==> config.mk <==
export PLATFORM = asap7
export DESIGN_NAME = usr_shift_reg
export DESIGN_NICKNAME = d
export VERILOG_FILES = /design/src/rtl/usr_shift_reg.sv
export SDC_FILE = /design/constraint.sdc
export NUM_CORES = 1
export LEC_CHECK = 0
export ABC_AREA = 1
export BUFFER_PORTS_ARGS = -buffer_cell BUFx2_ASAP7_75t_R
export CAP_MARGIN = 20
export CORE_MARGIN = 1.5
export CORE_UTILIZATION = 60
export CORNER = WC
export CTS_CLUSTER_DIAMETER = 30
export DETAILED_ROUTE_END_ITERATION = 10
export GPL_ROUTABILITY_DRIVEN = 0
export GPL_TIMING_DRIVEN = 0
export PLACE_DENSITY = 0.84
export SYNTH_ARGS = -nofsm -noshare
export SYNTH_HDL_FRONTEND = slang
export SYNTH_SLANG_ARGS = --single-unit
==> constraint.sdc <==
# times in ps, capacitances in fF
create_clock -name clk -period 730 [get_ports clk]
set_input_delay 36.5 -clock clk [delete_from_list [all_inputs] [get_ports clk]]
set_output_delay 36.5 -clock clk [all_outputs]
set_load 2 [all_outputs]
==> src/rtl/usr_shift_reg.sv <==
// Universal shift register: parallel load, logical shift and rotate in both
// directions, multi-step counts executed one bit per clock with a busy/done handshake.
//
// state | meaning
// ------+----------------------------------------------------------------
// IDLE  | waiting for start; load and single-step commands finish here
// SHIFT | executing the remaining steps of a latched shift/rotate command
module usr_shift_reg #(
    parameter int WIDTH = 4,
    parameter int CW    = $clog2(WIDTH + 1)
) (
    input  logic             clk,
    input  logic             reset,
    input  logic             start,
    input  logic [2:0]       mode,
    input  logic [CW-1:0]    count,
    input  logic [WIDTH-1:0] parallel_in,
    input  logic             serial_in_left,
    input  logic             serial_in_right,
    output logic [WIDTH-1:0] parallel_out,
    output logic             serial_out_left,
    output logic             serial_out_right,
    output logic             busy,
    output logic             done
);

    typedef enum logic {
        IDLE  = 1'b0,
        SHIFT = 1'b1
    } state_t;

    localparam logic [2:0] MODE_HOLD = 3'b000;
    localparam logic [2:0] MODE_LOAD = 3'b001;
    localparam logic [2:0] MODE_SHL  = 3'b010;
    localparam logic [2:0] MODE_SHR  = 3'b011;
    localparam logic [2:0] MODE_ROL  = 3'b100;
    localparam logic [2:0] MODE_ROR  = 3'b101;

    localparam logic [CW-1:0] MAX_STEPS = CW'(WIDTH);

    state_t        state;
    logic [2:0]    op_mode;
    logic [CW-1:0] remaining;
    logic [CW-1:0] n_steps;

    // Serial inputs feed each step as it happens; they are never latched.
    function automatic logic [WIDTH-1:0] step_fn(
        input logic [WIDTH-1:0] r,
        input logic [2:0]       m,
        input logic             sin_left,
        input logic             sin_right
    );
        logic [WIDTH-1:0] res;
        res = r;
        case (m)
            MODE_SHL: res = {r[WIDTH-2:0], sin_right};
            MODE_SHR: res = {sin_left, r[WIDTH-1:1]};
            MODE_ROL: res = {r[WIDTH-2:0], r[WIDTH-1]};
            MODE_ROR: res = {r[0], r[WIDTH-1:1]};
            default:  res = r;
        endcase
        return res;
    endfunction

    always_comb begin
        n_steps = count;
        if (count > MAX_STEPS) begin
            n_steps = MAX_STEPS;
        end
    end

    assign serial_out_left  = parallel_out[WIDTH-1];
    assign serial_out_right = parallel_out[0];

    always_ff @(posedge clk or posedge reset) begin
        if (reset) begin
            state        <= IDLE;
            op_mode      <= MODE_HOLD;
            remaining    <= '0;
            parallel_out <= '0;
            busy         <= 1'b0;
            done         <= 1'b0;
        end else begin
            done <= 1'b0;
            case (state)
                IDLE: begin
                    if (start) begin
                        case (mode)
                            MODE_LOAD: begin
                                parallel_out <= parallel_in;
                                done         <= 1'b1;
                            end
                            MODE_SHL, MODE_SHR, MODE_ROL, MODE_ROR: begin
                                op_mode <= mode;
                                if (n_steps == '0) begin
                                    done <= 1'b1;
                                end else begin
                                    // First step executes on the start edge itself.
                                    parallel_out <= step_fn(parallel_out, mode,
                                                            serial_in_left, serial_in_right);
                                    remaining <= n_steps - CW'(1);
                                    if (n_steps == CW'(1)) begin
                                        done <= 1'b1;
                                    end else begin
                                        busy  <= 1'b1;
                                        state <= SHIFT;
                                    end
                                end
                            end
                            default: ;
                        endcase
                    end
                end
                SHIFT: begin
                    parallel_out <= step_fn(parallel_out, op_mode,
                                            serial_in_left, serial_in_right);
                    remaining <= remaining - CW'(1);
                    if (remaining == CW'(1)) begin
                        busy  <= 1'b0;
                        done  <= 1'b1;
                        state <= IDLE;
                    end
                end
                default: state <= IDLE;
            endcase
        end
    end

endmodule

; ---- Word level (Yosys, flattened, before mapping)
; Cells that the tools add are included.
[classes]
n_reduce_logical = 6
addsub = 2
bitwise = 1
order_cmp = 1
eq_ne = 20
mux = 29
[ops]
columns = op, n
row1 = $pmux W4 S4, 2
row2 = $pmux W4 S2, 2
row3 = $mux W1, 14
row4 = $eq A3 B2 Y1 const B, 4
row5 = $eq A3 B3 Y1 const B, 4
row6 = $mux W3, 4
row7 = $reduce_and A5 Y1, 2
row8 = $eq A3 B1 Y1 const B, 3
row9 = $mux W4, 2
row10 = $pmux W1 S2, 4
row11 = $ne A2 B2 Y1 const B, 3
row12 = $ne A6 B6 Y1 const B, 1
row13 = $pmux W3 S2, 1
row14 = $reduce_and A3 Y1, 2
row15 = $sub A3 B1 Y3 const B, 2
row16 = $ne A5 B1 Y1 const B, 1
row17 = $ne A2 B1 Y1 const B, 2
row18 = $reduce_or A4 Y1, 1
row19 = $gt A3 B3 Y1 const B, 1
row20 = $logic_not A3 Y1, 1
row21 = $ne A3 B1 Y1 const B, 1
row22 = $ne A3 B3 Y1 const B, 1
row23 = $not A1 Y1, 1
[word_totals]
reg_bits = 13
input_bits = 15

; ---- Longest topological paths before layout
; Gate-level depths: netlist of run 1.
[logic_depth]
ltp_word = 8
mapped_depth = 7
mapped_depth_nobuf = 7

; ---- Least setup slack after synthesis of run 1
; No wires, ideal clock.
[synth_timing]
path_kind = reg2reg
start = register state
end = register remaining[1]
arrival_time_ps = 308.9
stages_incl_launch_ff = 8
required_time_ps = 691.9
slack_ps = 383.0
setup_ps = 38.1
cell_sequence = DFFASRHQNx1 > BUFx6f > INVx3 > BUFx3 > AND3x1 > INVx1 > OA211x2 > OAI21x1
[synth_via]
elab_chain_cells = 3
[synth_lines]
columns = item, line
row1 = from (decl), 41  ; state_t state;
row2 = from (signal assigned), 77  ; state <= IDLE;
row3 = from (signal assigned), 106  ; state <= SHIFT;
row4 = from (signal assigned), 121  ; state <= IDLE;
row5 = $not A1 Y1 (no source line), n/a
row6 = $ne A2 B1 Y1 (no source line) or $ne A2 B2 Y1 (tied branches), n/a
row7 = $reduce_and A3 Y1 (no source line), n/a
row8 = to (signal assigned), 101  ; remaining <= n_steps - CW'(1);
row9 = to (signal assigned), 117  ; remaining <= remaining - CW'(1);
row10 = to (decl), 43  ; logic [CW-1:0] remaining;
; Several ways; a longest one is shown, not always the timed one.
; A chain may end at the register's enable or synchronous reset.

; ---- Final worst setup path of run 1
; Ends and elaborated chain as after synthesis.

==> results.ini, run 1 <==
[timing]
rsz0062_at_grt = no
tightest_slew_ps = 170
relSlewSlack_pct = 46.8
hold_viol_final = 0
fin_crit_ps = 368
clock_skew_ps = 3.30
finalCritPeriodShare_pct = 50.3
setup_viol = 0
drv_slew = 0
fmax_mhz = 2720
setup_tns_ps = 0

[synthesis]
ys_ff_latch = 13
avgSynthCellArea_um2 = 0.122
ys_warn_count = 1
syn_inst = 138
ys_types = 28
synthTopCellsByArea = DFFASRHQNx1 29%, OAI21x1 10%, NOR2x1 6.8%
synth_top_area_cell = DFFASRHQNx1
synthArstFlopShare_pct = 100
yosys_most_used_dff = DFFASRHQNx1
synth_top_area_share_pct = 29.3
yosysSeqAreaShare_pct = 29.3
syn_area_um2 = 16.8

[routing]
drtIter0Drc = 38
firstDrtPassIters = 2
wl_per_cell_um = 1.48
vias = 1324
wirelength_um = 314
postRouteAntennaNets = 0
vias_per_cell = 6.25
drc_errors = 0

[critical_path]
cp-start-kind = register
rr_startpoint = state
crit_fanout = 10
rr_endpoint = remaining[1]
max_stage_delay_ps = 97
endpoint_kind = register
crit_buf_inv = 4
crit_slowest_cell = DFFASRHQNx1
crit_chain = BUFx6f, INVx3, BUFx3, AND3x1, INVx1, OA211x2, OAI21x1
required_ps = 765
reg2reg_depth = 7
crit_family = buffers and inverters
ff2ff_setup_slack_ps = 362
critPathKind = reg2reg
arrival_ps = 403

[floorplanning]
initial_core_util_pct = 62.7
coreArea_um2 = 26.9
rows = 19
fp.dieH_um = 8.30
fp.dieArea_um2 = 68.8
ios = 23
die_x_um = 8.30

[clocking]
cts-root-buf = BUFx2
cts_tree = built
cts_resized = 0
cts_buffer_depth = 2
hold_buffers = 0
cts_buffers = 3
htreeDepth = 1
clock_latency_ps = 61
cts.sinks = 13
clk_pin_slew_ps = 39
postCtsSetupBuffers = 0

[power_and_ir_drop]
vdd_drop_max_uv = 3830
p_per_area_mw_per_mm2 = 6500
power.leakage_nw = 175
p_total_mw = 0.132

[global_route]
grt_first_pass_wirelength_um = 524
grt_max_degree = 14
grt_pass1_vias = 1196
grt_usage_pct = 5.76
grt-ovfl-total = 0

[finish]
final_cell_count_no_fill = 212
syn2layout_area_growth_pct = 20.9
final_common_cell = BUFx2
final_nets = 190
antenna_cells = 0
drive_above_1_share_pct = 28.2
layout_common_cells = 28 x BUFx2, 23 x INVx1, 15 x OAI21x1

[placed_design]
port-buffer-count = 20
dp.cells = 208
place_hpwl_um = 266

[hold_path]
hold_path_class = in2async

[run_status]
outcome = finished, final reports clean

[job]
max_cap_violations = 0

[synth_stat cells (all sizes together) (4+ instances only)]
master and instances:
AND2 4, AND3 6, AO21 7, AOI21 7
BUF 9, DFFASRHQN 13, INV 25, NAND2 12
NAND3 6, NOR2 14, OAI21 15
[worst register-to-register path: stages, from the launching register on]
cell and delay, ps:
DFFASRHQNx1 97, BUFx6f 43, INVx3 16, BUFx3 44, AND3x1 54, INVx1 15
OA211x2 54, OAI21x1 19
[layer usage]
layer	share of wire [%]	wire length [um]	vias up	global-route usage, %
M1	-	-	507	-
M7	0	0	-	0
M2	38	118	718	13.6
M6	0	0	0	0
M5	4.8	15	0	2.01
M4	11	36	12	1.62
M3	46	143	87	10.9
[cell families after synthesis]
family          share of synthesized area (%)
simple gates                             27.5
compound gates                           27.4
buf+inv                                  11.7
flops                                    29.3
xor+xnor                                 3.81
other cells                             0.260
[final cells by class]
class                      instances  area, um2
timing repair buffer              20       1.46
fill                             148       6.52
buffer                             9      0.831
tap                               38       1.11
multi-input combinational         90       9.90
inverter                          25       1.14
tie                               13      0.569
clock buffer                       4      0.423
sequential                        13       4.93
[sequential cells by signal (all words and copies together), names as in the netlist]
| register | count |
|---|---|
| busy | 1 |
| op_mode | 3 |
| remaining | 3 |
| done | 1 |
| parallel_out | 4 |
| state | 1 |
[through the flow]
stage               util (%)  hold WS [ps]  instance area (um2)  setup slack [ps]
global placement        74.2          85.1                 19.9               369
floorplan                  -          50.2                 17.4               383
CTS                     75.7          10.1                 20.4               363
detailed placement      74.2          87.4                 19.9               364
global route            75.7          10.9                 20.4               354
finish                  75.7          9.94                 20.4               362
[how the worst max path moves through the flow]
stage,from,depth (start not counted),endpoint,slack (ps)
floorplan,state,7,remaining[1],383
global placement,state,7,remaining[1],369
detailed placement,state,7,remaining[1],364
CTS,state,7,remaining[1],363
global route,state,7,remaining[1],354
finish,state,7,remaining[1],362
[where the power goes]
| group | internal [mW] | leakage [nW] | switching [mW] |
|---|---|---|---|
| sequential | 0.0285 | 30.6 | 0.00650 |
| clock | 0.00776 | 7.07 | 0.00544 |
| combinational | 0.0359 | 137 | 0.0479 |
No activity file was read; power rests on OpenSTA's default activity.
==> inputs of run 2 (changes only) <==
Settings changed: CORE_UTILIZATION 60 to 51, PLACE_DENSITY 0.84 to 0.76.
Clock period 730 ps to 300 ps, I/O delays scaled along.
==> run 2 against run 1 <==
Against the previous run: the flow now finishes with violations (setup timing); largest power group unchanged; clock power rose by 82%; final cell count rose by 7.1%; sequential cell count did not move; global-route usage barely moved; critical path depth fell by 1; routed wire length rose by 12%; worst setup slack got worse by 390 ps; critical endpoint is now parallel_out[0].
==> results.ini, run 2 (synthesis gave the netlist of run 1 again) <==
[finish]
syn2layout_area_growth_pct = 32.6  ; was 20.9%
top_register = parallel_out  ; unchanged
layout_common_cells = 38 x BUFx2, 16 x INVx1, 15 x OAI21x1  ; was 28 x BUFx2, 23 x INVx1, 15 x OAI21x1
reg.largest.list = parallel_out x4, op_mode x3, remaining x3  ; unchanged
final_nets = 203  ; was 190
final_common_cell = BUFx2  ; unchanged
drive_above_1_share_pct = 38.5  ; was 28.2%
antenna_cells = 0  ; unchanged
largest_register_ffs = 4  ; unchanged

[placed_design]
place_hpwl_um = 276  ; was 266 um
preCtsSetupSlack_ps = -47.1  ; was 364 ps
port-buffer-count = 20  ; unchanged

[routing]
wirelength_um = 352  ; was 314 um
vias = 1325  ; was 1324
wl_m3_um = 170  ; was 143 um
vias_per_cell = 5.84  ; was 6.25
drtIter0Drc = 24  ; was 38
wl_per_cell_um = 1.55  ; was 1.48 um
firstDrtPassIters = 2  ; unchanged
drc_errors = 0  ; unchanged
wl_m2_um = 133  ; was 118 um
wl_m4_um = 29  ; was 36 um
postRouteAntennaNets = 0  ; unchanged

[timing]
worst_slack_ps = -28.3  ; was 362 ps
hold_viol_final = 0  ; unchanged
tightest_slew_ps = 167  ; was 170 ps
drv_slew = 0  ; unchanged
finalCritPeriodShare_pct = 109  ; was 50.3%
setup_viol = 10  ; was 0
rsz0062_at_grt = yes  ; was no
fmax_mhz = 3050  ; was 2720 MHz
fin_crit_ps = 328  ; was 368 ps
relSlewSlack_pct = 47.9  ; was 46.8%
hold_ws_ps = 6.42  ; was 9.94 ps
clock_skew_ps = 5.00  ; was 3.30 ps

[critical_path]
required_ps = 334  ; was 765 ps
endpoint_kind = register  ; unchanged
critPathKind = reg2reg  ; unchanged
crit_fanout = 4  ; was 10
cp-start-kind = register  ; unchanged
arrival_ps = 362  ; was 403 ps

[run_status]
outcome = finished, violations left  ; was finished, final reports clean
failed_checks = setup timing

[power_and_ir_drop]
vdd_drop_max_uv = 10500  ; was 3830 uV
power.leakage_nw = 212  ; was 175 nW
p_total_mw = 0.366  ; was 0.132 mW
p_per_area_mw_per_mm2 = 16400  ; was 6500 mW/mm2

[job]
max_cap_violations = 0  ; unchanged

[global_route]
use_m3_pct = 11.3  ; was 10.9%
grt_max_degree = 14  ; unchanged
grt-ovfl-total = 0  ; unchanged
grt_pass1_vias = 1269  ; was 1196
use_m4_pct = 1.60  ; was 1.62%
grt.busiest_layer = M2  ; unchanged
use_m2_pct = 12.5  ; was 13.6%
grt_first_pass_wirelength_um = 570  ; was 524 um
grt_usage_pct = 5.73  ; was 5.76%

[floorplanning]
rows = 20  ; was 19
fp.dieH_um = 8.75  ; was 8.30 um
ios = 23  ; unchanged
fp.dieArea_um2 = 76.5  ; was 68.8 um2
die_x_um = 8.75  ; was 8.30 um
coreArea_um2 = 30.9  ; was 26.9 um2
initial_core_util_pct = 54.5  ; was 62.7%

[clocking]
clk_pin_slew_ps = 39  ; about the same
cts_tree = built  ; unchanged
cts-root-buf = BUFx2  ; unchanged
cts_buffer_depth = 2  ; unchanged
cts.sinks = 13  ; unchanged
cts_buffers = 3  ; unchanged
clock_latency_ps = 63  ; was 61 ps
htreeDepth = 1  ; unchanged

[hold_path]
hold_path_class = in2reg  ; was in2async

## run 2: changes by cell type in the layout (fill, tap and decap cells not counted), sizes merged
cell  before  now
BUF       33   46
## run 2: final timing paths
kind,endpoint,start,slack [ps],cells after the start
hold / removal,done,count[2],6,3
min in group asynchronous,parallel_out[1],reset,11,3
max in group asynchronous,remaining[1],reset,248,3
setup reg to reg,parallel_out[0],op_mode[2],-28,6
setup / recovery,parallel_out[0],op_mode[2],-28,6
hold reg to reg,busy,busy,105,2
## run 2: worst max-delay path: stages (launching register included)
cell and delay [ps]:
DFFASRHQNx1 107, XOR2x2 67, AND2x4 33, INVx2 11, OAI21x1 25, NOR2x1 34, AOI21x1 22
## run 2: timing repair
action | CTS | global route
gates resized for setup | 11 | 7
cloned | 0 | 1
pin swaps | 2 | 2
hold buffers | 1 | 0
setup endpoints to repair | 13 | 16
setup buffers | 7 | 4
endpoints found under the hold margin | 13 | 0
## run 2: cell type report
type                    instances  area [um2]
repair buffers                 33        2.83
fillers                       168        8.59
clock buffers                   4       0.292
well taps                      40        1.17
multi-input cells              90        10.2
inverters                      25        1.28
tie cells                      13       0.569
flip-flops and latches         13        4.93
plain buffers                   9        1.01
## run 2: routing by layer
metal / up-vias / part of all wire (%)
M1: 533 / -
M2: 688 / 38
M3: 85 / 48
M4: 19 / 8.2
M5: 0 / 5.1
M6: 0 / 0
M7: - / 0
## run 2: power by group
group	switching [mW]	internal, mW	leakage, nW
combinational	0.132	0.124	177
sequential	0.0153	0.0695	30.6
clock	0.0135	0.0105	3.77
## run 2: metrics by stage
step / instances / cell area [um2] / setup TNS (ps) / utilization [%]
2_1_floorplan: 150 / 17.7 / -202 / -
3_3_place_gp: 210 / 20.3 / -334 / 65.6
3_5_place_dp: 210 / 20.3 / -379 / 65.6
4_1_cts: 222 / 21.7 / -185 / 70.0
5_1_grt: 227 / 22.3 / -293 / 72.2
6_report: 227 / 22.3 / -198 / 72.2
==> inputs of run 3 (changes only) <==
--- a/config.mk
+++ b/config.mk
@@ -8,5 +8,5 @@
 export ABC_AREA = 1
 export BUFFER_PORTS_ARGS = -buffer_cell BUFx2_ASAP7_75t_R
-export CAP_MARGIN = 20
+export CAP_MARGIN = 10
 export CORE_MARGIN = 1.5
 export CORE_UTILIZATION = 51
==> constraint.sdc (replaced) <==
# times in ps, capacitances in fF
create_clock -name clk -period 300 [get_ports clk]
set_input_delay 15 -clock clk [delete_from_list [all_inputs] [get_ports clk]]
set_output_delay 15 -clock clk [all_outputs]
set_load 5 [all_outputs]
==> run 3 against run 2 <==
Against the previous run: clock skew is 0.60 ps higher; the flow still finishes with violations (setup timing); routed wire length is 0.85% lower; first-iteration DRC count is 58% higher; sequential cell count unchanged; combinational power grew 7%; critical path type unchanged; register-to-register slack got worse by 3 ps; total power grew 4.6%.
==> results.ini, run 3 (synthesis gave the netlist of run 1 again) <==
[clocking]
cts_buffer_depth = 2  ; unchanged
htreeDepth = 1  ; unchanged
cts-root-buf = BUFx2  ; unchanged
cts.sinks = 13  ; unchanged
cts_buffers = 3  ; unchanged
cts_tree = built  ; unchanged
clk_pin_slew_ps = 39  ; about the same
clock_latency_ps = 63  ; about the same

[timing]
fmax_mhz = 3020  ; was 3050 MHz
rsz0062_at_grt = yes  ; unchanged
fin_crit_ps = 331  ; was 328 ps
hold_viol_final = 0  ; unchanged
clock_skew_ps = 5.59  ; was 5.00 ps
finalCritPeriodShare_pct = 110  ; was 109%
setup_viol = 10  ; unchanged
worst_slack_ps = -31.4  ; was -28.3 ps
drv_slew = 0  ; unchanged
tightest_slew_ps = 176  ; was 167 ps
hold_ws_ps = 5.85  ; was 6.42 ps
relSlewSlack_pct = 45.1  ; was 47.9%

[routing]
drc_errors = 0  ; unchanged
firstDrtPassIters = 2  ; unchanged
vias_per_cell = 5.95  ; was 5.84
drtIter0Drc = 38  ; was 24
wirelength_um = 349  ; was 352 um
wl_per_cell_um = 1.53  ; was 1.55 um
postRouteAntennaNets = 0  ; unchanged
vias = 1356  ; was 1325

[floorplanning]
die_x_um = 8.75  ; unchanged
ios = 23  ; unchanged
coreArea_um2 = 30.9  ; unchanged
initial_core_util_pct = 54.5  ; unchanged
rows = 20  ; unchanged
fp.dieArea_um2 = 76.5  ; unchanged
fp.dieH_um = 8.75  ; unchanged

[power_and_ir_drop]
power.leakage_nw = 215  ; was 212 nW
vdd_drop_max_uv = 11200  ; was 10500 uV
p_per_area_mw_per_mm2 = 17000  ; was 16400 mW/mm2

[critical_path]
required_ps = 334  ; about the same
arrival_ps = 365  ; was 362 ps
endpoint_kind = register  ; unchanged
cp-start-kind = register  ; unchanged
critPathKind = reg2reg  ; unchanged
crit_fanout = 4  ; unchanged

[finish]
top_register = parallel_out  ; unchanged
postLayoutCoreUtil_pct = 72.7  ; was 72.2%
final_cell_count_no_fill = 228  ; was 227
antenna_cells = 0  ; unchanged
final_common_cell = BUFx2  ; unchanged
reg.largest.list = parallel_out x4, op_mode x3, remaining x3  ; unchanged
drive_above_1_share_pct = 38.3  ; was 38.5%
largest_register_ffs = 4  ; unchanged
syn2layout_area_growth_pct = 33.4  ; was 32.6%
layout_common_cells = 35 x BUFx2, 17 x INVx1, 15 x OAI21x1  ; was 38 x BUFx2, 16 x INVx1, 15 x OAI21x1
final_nets = 204  ; was 203

[global_route]
grt_pass1_vias = 1277  ; was 1269
grt_max_degree = 14  ; unchanged
grt_first_pass_wirelength_um = 575  ; was 570 um
grt_usage_pct = 5.80  ; was 5.73%
grt-ovfl-total = 0  ; unchanged

[placed_design]
port-buffer-count = 20  ; unchanged
place_hpwl_um = 276  ; about the same
dp.cells = 210  ; unchanged

[job]
max_cap_violations = 0  ; unchanged

[run_status]
failed_checks = setup timing  ; unchanged
outcome = finished, violations left  ; unchanged

[hold_path]
hold_path_class = in2reg  ; unchanged

run 3: changes by cell type in the layout (fill, tap and decap cells not counted), sizes merged:
cell	before	now
BUF	46	47
run 3: metal layers:
layer | GRT usage [%] | vias up | routed length (um)
M7 | 0 | - | 0
M6 | 0 | 0 | 0
M5 | 2.35 | 0 | 11
M4 | 1.76 | 17 | 31
M3 | 11.3 | 81 | 172
M2 | 12.9 | 723 | 132
M1 | - | 535 | -
run 3: path summary, 6_finish.rpt:
kind | from | end | slack, ps | cells past startpoint
worst max-delay path | op_mode[1] | parallel_out[0] | -31 | 6
worst min-delay path | count[2] | done | 6 | 3
worst max register to register | op_mode[1] | parallel_out[0] | -31 | 6
worst min register to register | busy | busy | 105 | 2
max in group asynchronous | reset | remaining[0] | 244 | 3
min in group asynchronous | reset | parallel_out[1] | 14 | 3
run 3: what timing repair did:
action / CTS / global route
gates resized for setup: 7 / 11
setup endpoints to repair: 14 / 14
hold buffers: 1 / 0
setup buffers: 8 / 5
endpoints found under the hold margin: 13 / 0
pin swaps: 0 / 1
run 3: worst max-delay path, stage by stage (launching register included):
cell and delay (ps):
DFFASRHQNx1 106, XOR2x2 70, AND2x4 35, INVx3 10
OAI21x1 24, NOR2x1 33, AOI21x1 22
run 3: power breakdown:
group | switching [mW] | internal [mW]
combinational | 0.147 | 0.127
clock | 0.0135 | 0.0105
sequential | 0.0150 | 0.0695
total | 0.175 | 0.207
run 3: through the flow:
stage                     TNS (ps)  total power, mW  setup slack (ps)  instance area [um2]
after floorplan               -172            0.281             -31.7                 17.7
after global placement        -277            0.312             -42.6                 20.4
after detailed placement      -319            0.315             -46.8                 20.4
after CTS                     -183            0.360             -32.9                 21.6
after global routing          -292            0.398             -43.3                 22.5
final                         -191            0.383             -31.4                 22.5
run 3: final cells by class:
type | instances | area [um2]
fill | 166 | 8.44
buffer | 9 | 1.02
tie | 13 | 0.569
timing repair buffer | 34 | 2.96
tap | 40 | 1.17
inverter | 25 | 1.28
clock buffer | 4 | 0.292
multi-input combinational | 90 | 10.2
sequential | 13 | 4.93
